### src/rtl/timer_run_ctrl.sv
// timer_run_ctrl: time-of-day counter with a one-shot daily alarm.
// A prescaler divides mclk down to one-second steps that drive an
// hh:mm:ss counter. A small run FSM arms on run_enable, rings when the
// running time reaches the alarm time at second zero, and stops ringing
// on ack or after RING_SEC seconds.
module timer_run_ctrl #(
  parameter int TICKS_PER_SEC = 50000000,
  parameter int RING_SEC      = 60
) (
  input  logic       mclk,
  input  logic       rst_n,
  input  logic       set,
  input  logic [4:0] nowH,
  input  logic [5:0] nowM,
  input  logic [4:0] timerH,
  input  logic [5:0] timerM,
  input  logic       run_enable,
  input  logic       ack,
  output logic [4:0] curH,
  output logic [5:0] curM,
  output logic [5:0] curS,
  output logic       sec_tick,
  output logic       alarm,
  output logic [1:0] state
);

  localparam int PW = $clog2(TICKS_PER_SEC);
  localparam int RW = $clog2(RING_SEC + 1);
  localparam logic [PW-1:0] PRESC_LAST = PW'(TICKS_PER_SEC - 1);
  localparam logic [RW-1:0] RING_LAST  = RW'(RING_SEC - 1);

  typedef enum logic [1:0] {
    IDLE    = 2'd0,
    ARMED   = 2'd1,
    RINGING = 2'd2,
    DONE    = 2'd3
  } run_state_t;

  run_state_t    cur_state;
  run_state_t    next_state;
  logic [PW-1:0] presc;
  logic [RW-1:0] ring_cnt;
  logic          sec_wrap;
  logic          load_ok;
  logic          time_match;
  logic          ring_done;
  logic [4:0]    adv_h;
  logic [5:0]    adv_m;
  logic [5:0]    adv_s;

  // A load is only honoured when the requested time is a real clock time;
  // out-of-range requests are dropped so the running time is never corrupted.
  assign load_ok    = set && (nowH <= 5'd23) && (nowM <= 6'd59);
  assign sec_wrap   = (presc == PRESC_LAST);
  assign time_match = (curH == timerH) && (curM == timerM) && (curS == 6'd0);
  assign ring_done  = sec_tick && (ring_cnt == RING_LAST);
  assign alarm      = (cur_state == RINGING);
  assign state      = cur_state;

  // Time one second after the current one, with minute/hour/day carries.
  always_comb begin
    adv_h = curH;
    adv_m = curM;
    adv_s = curS + 6'd1;
    if (curS == 6'd59) begin
      adv_s = 6'd0;
      adv_m = curM + 6'd1;
      if (curM == 6'd59) begin
        adv_m = 6'd0;
        adv_h = (curH == 5'd23) ? 5'd0 : curH + 5'd1;
      end
    end
  end

  // Prescaler, second pulse and hh:mm:ss registers; a valid load wins over
  // a coincident second advance and restarts the current second.
  always_ff @(posedge mclk) begin
    if (!rst_n) begin
      presc    <= '0;
      sec_tick <= 1'b0;
      curH     <= 5'd0;
      curM     <= 6'd0;
      curS     <= 6'd0;
    end else if (load_ok) begin
      presc    <= '0;
      sec_tick <= 1'b0;
      curH     <= nowH;
      curM     <= nowM;
      curS     <= 6'd0;
    end else begin
      sec_tick <= sec_wrap;
      if (sec_wrap) begin
        presc <= '0;
        curH  <= adv_h;
        curM  <= adv_m;
        curS  <= adv_s;
      end else begin
        presc <= presc + 1'b1;
      end
    end
  end

  // Run FSM state register.
  always_ff @(posedge mclk) begin
    if (!rst_n) begin
      cur_state <= IDLE;
    end else begin
      cur_state <= next_state;
    end
  end

  // Next-state logic; dropping run_enable disarms from anywhere.
  always_comb begin
    next_state = cur_state;
    if (!run_enable) begin
      next_state = IDLE;
    end else begin
      case (cur_state)
        IDLE:    next_state = ARMED;
        ARMED:   if (time_match) next_state = RINGING;
        RINGING: if (ack || ring_done) next_state = DONE;
        DONE:    next_state = DONE;
        default: next_state = IDLE;
      endcase
    end
  end

  // Seconds spent ringing: restarted on entry, stepped by each second pulse.
  always_ff @(posedge mclk) begin
    if (!rst_n) begin
      ring_cnt <= '0;
    end else if ((cur_state != RINGING) && (next_state == RINGING)) begin
      ring_cnt <= '0;
    end else if ((cur_state == RINGING) && sec_tick) begin
      ring_cnt <= ring_cnt + 1'b1;
    end
  end

endmodule

### config.mk
export PLATFORM = asap7
export DESIGN_NAME = timer_run_ctrl
export DESIGN_NICKNAME = d
export VERILOG_FILES = /design/src/rtl/timer_run_ctrl.sv
export SDC_FILE = /design/constraint.sdc
export NUM_CORES = 1
export LEC_CHECK = 0
export ABC_AREA = 1
export BUFFER_PORTS_ARGS = -buffer_cell BUFx2_ASAP7_75t_R
export CAP_MARGIN = 15
export CORE_MARGIN = 0.75
export CORE_UTILIZATION = 50
export CORNER = BC
export CTS_CLUSTER_DIAMETER = 15
export CTS_CLUSTER_SIZE = 20
export DETAILED_ROUTE_END_ITERATION = 8
export GPL_TIMING_DRIVEN = 0
export PLACE_DENSITY = 0.72
export SYNTH_ARGS = -nofsm -noshare
export SYNTH_HDL_FRONTEND = slang
export SYNTH_SLANG_ARGS = --single-unit
### constraint.sdc
# times in ps, capacitances in fF
create_clock -name mclk -period 270 [get_ports mclk]
set_input_delay 54 -clock mclk [delete_from_list [all_inputs] [get_ports mclk]]
set_output_delay 54 -clock mclk [all_outputs]
set_load 1 [all_outputs]
==> summary.txt, run 1 <==
STA
  • Final setup viols: 0
  • Total negative setup slack: 0 ps
  • Slew headroom: between 70% and 80%
  • Worst Setup Slack, final: about 23 ps
  • WHS: approximately 21 ps
  • Endpoints failing hold: 0
  • Final Max Tran Viols: 0
  • Setup skew after layout: ~5 ps
  • Actual slew at the worst max-slew pin: between 90 and 100 ps
  • Crit path time final: approximately 250 ps
  • RSZ-0062 raised after global routing: no
  • Max Freq: roughly 4100 MHz
  • Fin crit share: 91.3%

Synth
  • Async S/R FF share, synth: 0%
  • Synthesized Nets: 400
  • Most used DFF post-synth: DFFHQNx1
  • Avg Inst Size Synth: roughly 0.12 um^2
  • Seq/Total Area, Yosys: 34.1%
  • Synthesis-stage register bit count: 52
  • Ys Warns: 1
  • Gate Count Post-Synth: roughly 370
  • Area of the mapped netlist: around 44 um^2
  • Number of library cell types mapped by synthesis: 32

Detailed routing
  • Detailed Route WL: 760 um
  • Antenna Nets Post-Route: 0
  • M2 wire length: approximately 330 um
  • DR pass1 iterations: 2
  • Routed wl M3: 361 um
  • Starting DRT DRC Count: 26
  • Total number of vias: 3,111
  • Wire per inst: 1.54 um
  • Drt via density: 6.28
  • Routed length on M4: 45 um
  • Uppermost routed layer: M5
  • DRC viols: 0

Critical path
  • Slowest CP cell: DFFHQNx1
  • WP buf/inv: 0
  • Largest stage delay on the critical path: between 50 and 60 ps
  • Crit end category: register
  • Setup CP Type: reg2reg
  • Startpoint types: register
  • CP arrival: between 200 and 300 ps
  • First element of the critical path: presc[14]
  • Reg-to-Reg Start: presc[14]
  • Crit-path cells: NOR2x2, NAND2x2, NOR3x1, NAND3x2, OAI21x1, NAND2x2, OAI21x1, AOI21x1
  • Crit path max-delay family: simple AND/OR/NAND/NOR gates
  • Worst path required time: between 300 and 400 ps
  • Critical-path maximum fanout: 10

Finish
  • Final nets: 453
  • Synth-to-layout area growth: 15.0%
  • FF+latch area: between 15 and 20 um^2
  • Fraction of layout instances using a drive strength above 1: between 20% and 30%
  • Commonest non-fill, non-tap cell in the layout: INVx1
  • Fill cells: roughly 470
  • Most frequent cells in the layout: 61 x INVx1, 55 x BUFx2, 52 x DFFHQNx1, 45 x NAND2x1, 44 x NOR2x1
  • N_diodes: 0
  • Non-filler cells, final: 495
  • Multi-input gate area: 26.1 um^2

Power and ir drop
  • Int Power: between 0.4 and 0.5 mW
  • Worst vdd ir: between 3 and 4 mV
  • Seq pwr share: between 40% and 50%
  • Leakage dissipation: 30.1 nW
  • Combinational power share: between 10 and 15%
  • Sw frac: between 20% and 30%
  • Clock power frac: between 30% and 40%
  • Net switching power: ~0.15 mW
  • Pwr Density: approximately 12,000 nW/um^2

Global route
  • Largest net degree at the start of global routing: 18
  • Total GRT Usage: about 8%
  • Global-route wire length before repair: ~1300 um
  • Vias in the first global route: just over 3,000
  • Overflow after GRT: 0

Placement
  • Post-DP HPWL: just over 600 um
  • Placer Congestion: about 0.54
  • Placed Cells incl. Taps: around 490
  • Port bufs: 46
  • Place WS: 13.1 ps

CTS
  • CTS Hold Bufs: 0
  • Clk Latency, worst-skew pair: approximately 45 ps
  • Max Root-Sink Buffers: 2
  • Post-CTS Setup Bufs: 0
  • CTS Buf Count: 5
  • H-tree depth: 2
  • CTS clk-pin slew, worst paths: 39 ps
  • CTS sink cnt: 52
  • Cells resized by post-CTS repair: 0
  • CTS tree: done
  • CTS root buffer: BUFx2

Floorplan
  • Die H: 10.9 um
  • Starting Density: between 50% and 60%
  • Core area: 86.3 um^2
  • I/O pins: between 40 and 50
  • Die Wd: 10.9 um
  • Row count: 34
  • Area of the die: approximately 120 um^2

Job
  • Max-cap check violation count: 0

Run status
  • Status: finished clean

Min path
  • HP Class: in2reg
  • Start point of the worst hold path: run_enable
-- cell type report --
type	instances	area share, %
plain buffers	4	0.570
clock buffers	7	2.42
clock inverters	1	0.200
inverters	65	5.67
multi-input cells	252	51.0
flip-flops and latches	52	29.7
well taps	68	3.88
repair buffers	46	6.56
-- path summary, 6_finish.rpt --
path,cells after the start,slack (ps),endpoint
setup / recovery,8,23,curH[0]
setup reg to reg,8,23,curH[0]
hold reg to reg,1,40,presc[24]
hold / removal,3,21,state[1]
-- power by group through the flow --
stage / Clock [mW] / Combinational, mW / Sequential (mW)
4_1_cts: 0.236 / 0.0746 / 0.301
3_5_place_dp: 0 / 0.0745 / 0.312
6_report: 0.235 / 0.0745 / 0.301
2_1_floorplan: 0 / 0.0552 / 0.311
5_1_grt: 0.244 / 0.0778 / 0.302
3_3_place_gp: 0 / 0.0740 / 0.312
-- per-layer routing --
metal / up-vias / GRT usage (%)
M2: 1647 / 18.4
M3: 127 / 16.1
M5: 0 / 1.97
M4: 32 / 2.29
M6: 0 / 0
M7: - / 0
M1: 1305 / -
-- registers in the layout (all words and copies together) (netlist names) --
name	flops
state	2
curH	5
ring_cnt	6
sec_tick	1
presc	26
curM	6
curS	6
-- synthesized netlist by cell type (5+ instances only) --
| master | number | area, um^2 |
|---|---|---|
| DFFHQNx1 | 52 | 15.2 |
| AOI21x1 | 13 | 1.52 |
| XOR2x2 | 10 | 1.60 |
| AO21x1 | 22 | 1.92 |
| NAND2x1 | 45 | 3.94 |
| INVx1 | 61 | 2.67 |
| OAI21x1 | 9 | 1.05 |
| AND3x1 | 36 | 3.15 |
| OA21x2 | 7 | 0.714 |
| AND2x2 | 19 | 1.66 |
| XNOR2x2 | 5 | 0.802 |
| NOR2x1 | 44 | 3.85 |
-- cell families after synthesis --
kind of cell           count (synthesis)  synth area share, %
buffers and inverters                 69                 7.18
AND/OR/NAND/NOR                      173                 37.4
flip-flops                            52                 34.1
XOR/XNOR                              15                 5.41
AO/OA/AOI/OAI                         64                 15.9
-- per-stage QoR --
| step | cell area [um^2] | utilization [%] | power (mW) |
|---|---|---|---|
| 2_1_floorplan | 44.5 | - | 0.367 |
| 3_3_place_gp | 49.8 | 57.7 | 0.386 |
| 3_5_place_dp | 49.8 | 57.7 | 0.387 |
| 4_1_cts | 51.1 | 59.3 | 0.612 |
| 5_1_grt | 51.1 | 59.3 | 0.624 |
| 6_report | 51.1 | 59.3 | 0.611 |
-- worst register-to-register path, stage delays in order, from the launching register on --
cell and delay [ps]:
DFFHQNx1 60, NOR2x2 18, NAND2x2 17, NOR3x1 19, NAND3x2 24, OAI21x1 39
NAND2x2 34, OAI21x1 13, AOI21x1 11
Power figures use the tool's default switching activity.
==> run 2, diff against run 1 <==
--- a/config.mk
+++ b/config.mk
@@ -9,13 +9,11 @@
 export BUFFER_PORTS_ARGS = -buffer_cell BUFx2_ASAP7_75t_R
 export CAP_MARGIN = 15
 export CORE_MARGIN = 0.75
-export CORE_UTILIZATION = 50
+export CORE_UTILIZATION = 25
 export CORNER = BC
 export CTS_CLUSTER_DIAMETER = 15
 export CTS_CLUSTER_SIZE = 20
 export DETAILED_ROUTE_END_ITERATION = 8
-export GPL_TIMING_DRIVEN = 0
-export PLACE_DENSITY = 0.72
 export SYNTH_ARGS = -nofsm -noshare
 export SYNTH_HDL_FRONTEND = slang
 export SYNTH_SLANG_ARGS = --single-unit
==> run 2 against run 1 <==
  * Power fell by 12%
  * Largest power group unchanged
  * Worst setup slack improved by 17 ps
  * Flip-flop and latch count did not move
  * Critical endpoint is now presc[14]
  * Worst hold slack got worse by 0.38 ps
==> summary.txt, run 2 (synthesized netlist as in run 1, its figures left out) <==
Detailed routing
  • DR pass1 iterations: 3 (was 2)
  • Wire per inst: 1.57 um (was 1.54 um)
  • Drt via density: 5.83 (was 6.28)
  • Starting DRT DRC Count: 25 (was 26)
  • Routed wl M3: 388 um (was 361 um)
  • Antenna Nets Post-Route: 0 (unchanged)
  • Detailed Route WL: 827 um (was 760 um)
  • DRC viols: 0 (unchanged)
  • Routed length on M4: 63 um (was 45 um)
  • M2 wire length: 362 um (was 328 um)
  • Total number of vias: 3,070 (was 3,111)

Placement
  • Placer Congestion: 0.542 (about the same)
  • Post-DP HPWL: 669 um (was 604 um)
  • Place WS: 39.8 ps (was 13.1 ps)
  • Placed Cells incl. Taps: 519 (was 487)
  • Port bufs: 47 (was 46)

Power and ir drop
  • Net switching power: 0.144 mW (was 0.153 mW)
  • Int Power: 0.394 mW (was 0.458 mW)
  • Seq pwr share: 55.7% (was 49.3%)
  • Leakage dissipation: 29.7 nW (was 30.1 nW)
  • Pwr Density: 10,400 nW/um^2 (was 11,900 nW/um^2)
  • Sw frac: 26.8% (was 25.1%)
  • Clock power frac: 30.2% (was 38.5%)
  • Combinational power share: 14.1% (was 12.2%)
  • Worst vdd ir: 2.88 mV (was 3.40 mV)

CTS
  • Max Root-Sink Buffers: 2 (unchanged)
  • CTS root buffer: BUFx4 (was BUFx2)
  • CTS clk-pin slew, worst paths: 22 ps (was 39 ps)
  • Post-CTS Setup Bufs: 0 (unchanged)
  • CTS Hold Bufs: 0 (unchanged)
  • CTS Buf Count: 5 (unchanged)
  • CTS tree: done (unchanged)
  • Cells resized by post-CTS repair: 0 (unchanged)
  • CTS sink cnt: 52 (unchanged)
  • H-tree depth: 2 (unchanged)
  • Clk Latency, worst-skew pair: 45 ps (about the same)

Finish
  • Final nets: 455 (was 453)
  • Synth-to-layout area growth: 16.3% (was 15.0%)
  • Largest register FFs: 26 (unchanged)
  • Fraction of layout instances using a drive strength above 1: 26.6% (was 26.2%)
  • N_diodes: 0 (unchanged)
  • Most frequent cells in the layout: 61 x INVx1, 52 x DFFHQNx1, 47 x BUFx2, 45 x NAND2x1, 44 x NOR2x1 (was 61 x INVx1, 55 x BUFx2, 52 x DFFHQNx1, 45 x NAND2x1, 44 x NOR2x1)
  • Commonest non-fill, non-tap cell in the layout: INVx1 (unchanged)
  • Fill cells: 795 (was 468)
  • Largest Register: presc (unchanged)
  • Non-filler cells, final: 527 (was 495)

Floorplan
  • Area of the die: 220 um^2 (was 119 um^2)
  • I/O pins: 48 (unchanged)
  • Starting Density: 25.3% (was 51.5%)
  • Die Wd: 14.8 um (was 10.9 um)
  • Core area: 176 um^2 (was 86.3 um^2)
  • Die H: 14.8 um (was 10.9 um)
  • Row count: 49 (was 34)

Min path
  • HP Class: in2reg (unchanged)

STA
  • WHS: 21.0 ps (was 21.4 ps)
  • Max Freq: 4350 MHz (was 4060 MHz)
  • Actual slew at the worst max-slew pin: 53.9 ps (was 90.7 ps)
  • Final Max Tran Viols: 0 (unchanged)
  • Slew headroom: 83.1% (was 71.7%)
  • Setup skew after layout: 2.86 ps (was 5.01 ps)
  • Total negative setup slack: 0 ps (unchanged)
  • Crit path time final: 230 ps (was 247 ps)
  • Final setup viols: 0 (unchanged)
  • Endpoints failing hold: 0 (unchanged)
  • Worst Setup Slack, final: 40.3 ps (was 23.5 ps)
  • Fin crit share: 85.1% (was 91.3%)
  • RSZ-0062 raised after global routing: no (unchanged)

Global route
  • Largest net degree at the start of global routing: 16 (was 18)
  • M3 Resource Use GR: 8.94% (was 16.1%)
  • Total GRT Usage: 4.70% (was 8.01%)
  • Global-route wire length before repair: 1380 um (was 1300 um)
  • GR Util M4: 2.25% (was 2.29%)
  • Vias in the first global route: 2,990 (was 3,072)
  • GRT M2 Usage: 10.8% (was 18.4%)
  • Overflow after GRT: 0 (unchanged)
  • Grt peak-use layer: M2 (unchanged)

Critical path
  • Crit end category: register (unchanged)
  • Critical-path maximum fanout: 12 (was 10)
  • Setup CP Type: reg2reg (unchanged)
  • Startpoint types: register (unchanged)
  • Crit-path cells: NOR2x2, NAND2x2, NOR3x1, NAND3x2, AND2x2, BUFx3, OAI21x1, AOI21x1 (was NOR2x2, NAND2x2, NOR3x1, NAND3x2, OAI21x1, NAND2x2, OAI21x1, AOI21x1)
  • CP arrival: 267 ps (was 280 ps)
  • WP buf/inv: 1 (was 0)
  • Largest stage delay on the critical path: 57 ps (was 60 ps)
  • Crit path max-delay family: simple AND/OR/NAND/NOR gates (unchanged)
  • Worst path required time: 307 ps (was 304 ps)
  • Slowest CP cell: DFFHQNx1 (unchanged)

Job
  • Max-cap check violation count: 0 (unchanged)

Run status
  • Status: finished clean (unchanged)
run 2: cell count changes in the layout (fill, tap and decap cells not counted):
cell	delta
BUFx2	-8
BUFx24	-2
BUFx3	+5
BUFx4	+5
BUFx4f	+2
INVx3	+1
INVx5	-1
run 2: final cells by class:
class / count / area (um^2) / share of cell area [%]
inverter: 65 / 2.90 / 5.61
tap: 98 / 2.86 / 5.53
timing repair buffer: 52 / 3.86 / 7.47
clock inverter: 1 / 0.0729 / 0.141
multi-input combinational: 252 / 26.1 / 50.5
sequential: 52 / 15.2 / 29.3
clock buffer: 7 / 0.744 / 1.44
run 2: worst paths after layout:
check | startpoint | endpoint | slack, ps | depth (start not counted)
worst max-delay path | presc[14] | presc[14] | 40 | 8
worst min-delay path | run_enable | state[1] | 21 | 3
worst max register to register | presc[14] | presc[14] | 40 | 8
worst min register to register | presc[19] | presc[19] | 40 | 1
run 2: power groups by stage:
| stage | clock [mW] | combinational [mW] | sequential [mW] |
|---|---|---|---|
| global route | 0.174 | 0.0797 | 0.301 |
| detailed placement | 0 | 0.0761 | 0.312 |
| global placement | 0 | 0.0758 | 0.312 |
| finish | 0.163 | 0.0758 | 0.300 |
| CTS | 0.167 | 0.0763 | 0.300 |
| floorplan | 0 | 0.0552 | 0.311 |
run 2: worst reg2reg max path, stage by stage, from the launching register on:
cell and delay, ps:
DFFHQNx1 57, NOR2x2 18, NAND2x2 17, NOR3x1 20, NAND3x2 25, AND2x2 33, BUFx3 29, OAI21x1 14
AOI21x1 10
run 2: metal layers:
metal | up-vias | share of wire [%]
M7 | - | 0
M6 | 0 | 0
M5 | 0 | 1.6
M4 | 19 | 7.6
M3 | 117 | 47
M2 | 1625 | 44
M1 | 1309 | -
run 2: through the flow:
step / instance area (um^2) / total power [mW] / util [%]
finish: 51.7 / 0.539 / 29.4
global route: 51.7 / 0.555 / 29.4
floorplan: 44.5 / 0.367 / -
detailed placement: 50.9 / 0.388 / 29.0
global placement: 50.9 / 0.388 / 29.0
CTS: 51.7 / 0.544 / 29.4
==> run 3, diff against run 2 <==
--- a/config.mk
+++ b/config.mk
@@ -11,9 +11,11 @@
 export CORE_MARGIN = 0.75
 export CORE_UTILIZATION = 25
 export CORNER = BC
+export CTS_BUF_LIST = BUFx16f_ASAP7_75t_R
 export CTS_CLUSTER_DIAMETER = 15
 export CTS_CLUSTER_SIZE = 20
 export DETAILED_ROUTE_END_ITERATION = 8
+export RECOVER_POWER = 25
 export SYNTH_ARGS = -nofsm -noshare
 export SYNTH_HDL_FRONTEND = slang
 export SYNTH_SLANG_ARGS = --single-unit
==> run 3 against run 2 <==
  * Routed wire length up 0.85%
  * Critical endpoint is now presc[20]
  * Fmax down 5.7%
  * Largest power group unchanged
  * Combinational power about the same
  * Largest cell class unchanged
==> summary.txt, run 3 (synthesized netlist as in run 1, its figures left out) <==
CTS
  • Post-CTS Setup Bufs: 0 (unchanged)
  • Cells resized by post-CTS repair: 0 (unchanged)
  • CTS clk-pin slew, worst paths: 11 ps (was 22 ps)
  • CTS Buf Count: 5 (unchanged)
  • Max Root-Sink Buffers: 2 (unchanged)
  • CTS Hold Bufs: 0 (unchanged)
  • CTS sink cnt: 52 (unchanged)
  • H-tree depth: 2 (unchanged)
  • CTS tree: done (unchanged)
  • CTS root buffer: BUFx16f (was BUFx4)
  • Clk Latency, worst-skew pair: 33 ps (was 45 ps)

Finish
  • Most frequent cells in the layout: 61 x INVx1, 52 x DFFHQNx1, 47 x BUFx2, 46 x NAND2x1, 44 x NOR2x1 (was 61 x INVx1, 52 x DFFHQNx1, 47 x BUFx2, 45 x NAND2x1, 44 x NOR2x1)
  • N_diodes: 0 (unchanged)
  • Fraction of layout instances using a drive strength above 1: 26.3% (was 26.6%)
  • Largest Register: presc (unchanged)
  • Non-filler cells, final: 527 (unchanged)
  • Synth-to-layout area growth: 18.4% (was 16.3%)
  • Largest register FFs: 26 (unchanged)
  • Fin util: 29.9% (was 29.4%)
  • Final nets: 455 (unchanged)
  • Commonest non-fill, non-tap cell in the layout: INVx1 (unchanged)

Detailed routing
  • Total number of vias: 3,103 (was 3,070)
  • Wire per inst: 1.58 um (was 1.57 um)
  • Drt via density: 5.89 (was 5.83)
  • DR pass1 iterations: 3 (unchanged)
  • DRC viols: 0 (unchanged)
  • Antenna Nets Post-Route: 0 (unchanged)
  • Starting DRT DRC Count: 36 (was 25)
  • Detailed Route WL: 834 um (was 827 um)

STA
  • Total negative setup slack: 0 ps (unchanged)
  • Setup skew after layout: 2.71 ps (was 2.86 ps)
  • Final setup viols: 0 (unchanged)
  • Crit path time final: 243 ps (was 230 ps)
  • RSZ-0062 raised after global routing: no (unchanged)
  • Fin crit share: 90.2% (was 85.1%)
  • Endpoints failing hold: 0 (unchanged)
  • Slew headroom: 83.1% (about the same)
  • Max Freq: 4110 MHz (was 4350 MHz)
  • Final Max Tran Viols: 0 (unchanged)
  • Actual slew at the worst max-slew pin: 54.0 ps (was 53.9 ps)

Global route
  • Overflow after GRT: 0 (unchanged)
  • Global-route wire length before repair: 1390 um (was 1380 um)
  • Vias in the first global route: 3,008 (was 2,990)
  • Largest net degree at the start of global routing: 16 (unchanged)
  • Total GRT Usage: 4.71% (was 4.70%)

Power and ir drop
  • Leakage dissipation: 30.8 nW (was 29.7 nW)
  • Worst vdd ir: 4.16 mV (was 2.88 mV)
  • Pwr Density: 12,700 nW/um^2 (was 10,400 nW/um^2)

Critical path
  • CP arrival: 267 ps (about the same)
  • R2r setup slk: 27 ps (was 40 ps)
  • Crit end category: register (unchanged)
  • Startpoint types: register (unchanged)
  • Setup CP Type: reg2reg (unchanged)
  • Worst path required time: 294 ps (was 307 ps)
  • Critical-path maximum fanout: 6 (was 12)

Floorplan
  • I/O pins: 48 (unchanged)
  • Core area: 176 um^2 (unchanged)
  • Row count: 49 (unchanged)
  • Area of the die: 220 um^2 (unchanged)
  • Die H: 14.8 um (unchanged)
  • Die Wd: 14.8 um (unchanged)
  • Starting Density: 25.3% (unchanged)

Placement
  • Post-DP HPWL: 669 um (unchanged)
  • Placed Cells incl. Taps: 519 (unchanged)
  • Port bufs: 47 (unchanged)
  • Placer Congestion: 0.542 (unchanged)

Run status
  • Status: finished clean (unchanged)

Job
  • Max-cap check violation count: 0 (unchanged)

Min path
  • HP Class: in2reg (unchanged)
## run 3: changes by cell type in the layout (fill, tap and decap cells not counted)
cell and change:
BUFx16f +5, BUFx4 -5, BUFx4f -2, INVx2 +2, NAND2x1 +1, NAND2x2 -1
## run 3: metrics by stage
stage	area [um^2]	hold slack [ps]	power (mW)	setup slack [ps]
after floorplan	44.5	36.7	0.367	45.0
after detailed placement	50.9	39.6	0.388	39.8
final	52.6	35.8	0.671	26.6
after global routing	52.6	36.3	0.687	19.0
after CTS	52.7	35.3	0.675	41.3
after global placement	50.9	38.7	0.388	42.0
## run 3: where the power goes
part	internal [mW]	switching, mW	total [mW]
Sequential	0.298	0.00628	0.304
Combinational	0.0357	0.0402	0.0759
Clock	0.173	0.118	0.291
Total	0.507	0.164	0.671
## run 3: final timing paths
path | startpoint | to | cells after the start
min reg2reg | presc[24] | presc[24] | 1
min | run_enable | state[1] | 3
max | presc[0] | presc[20] | 8
max reg2reg | presc[0] | presc[20] | 8
## run 3: cell type report
| type | instances | area, um^2 |
|---|---|---|
| well taps | 98 | 2.86 |
| flip-flops and latches | 52 | 15.2 |
| inverters | 65 | 2.90 |
| fillers | 788 | 123 |
| clock inverters | 3 | 0.190 |
| clock buffers | 5 | 1.60 |
| multi-input cells | 252 | 26.0 |
| repair buffers | 52 | 3.86 |
## run 3: per-layer routing
layer	vias to the layer above	wire length (um)	track usage, %
M7	-	0	0
M6	0	0	0
M5	0	17	1.24
M4	20	59	1.82
M3	130	393	8.97
M2	1644	364	10.9
M1	1309	-	-
## run 3: worst max-delay path, cell delays in order, from the launching register on
cell and delay, ps:
DFFHQNx1 48, NOR2x2 14, NAND2x1 28, NOR2x1 27
NAND3x1 29, NOR2x1 28, NAND2x1 23, OA21x2 21
AND2x2 14
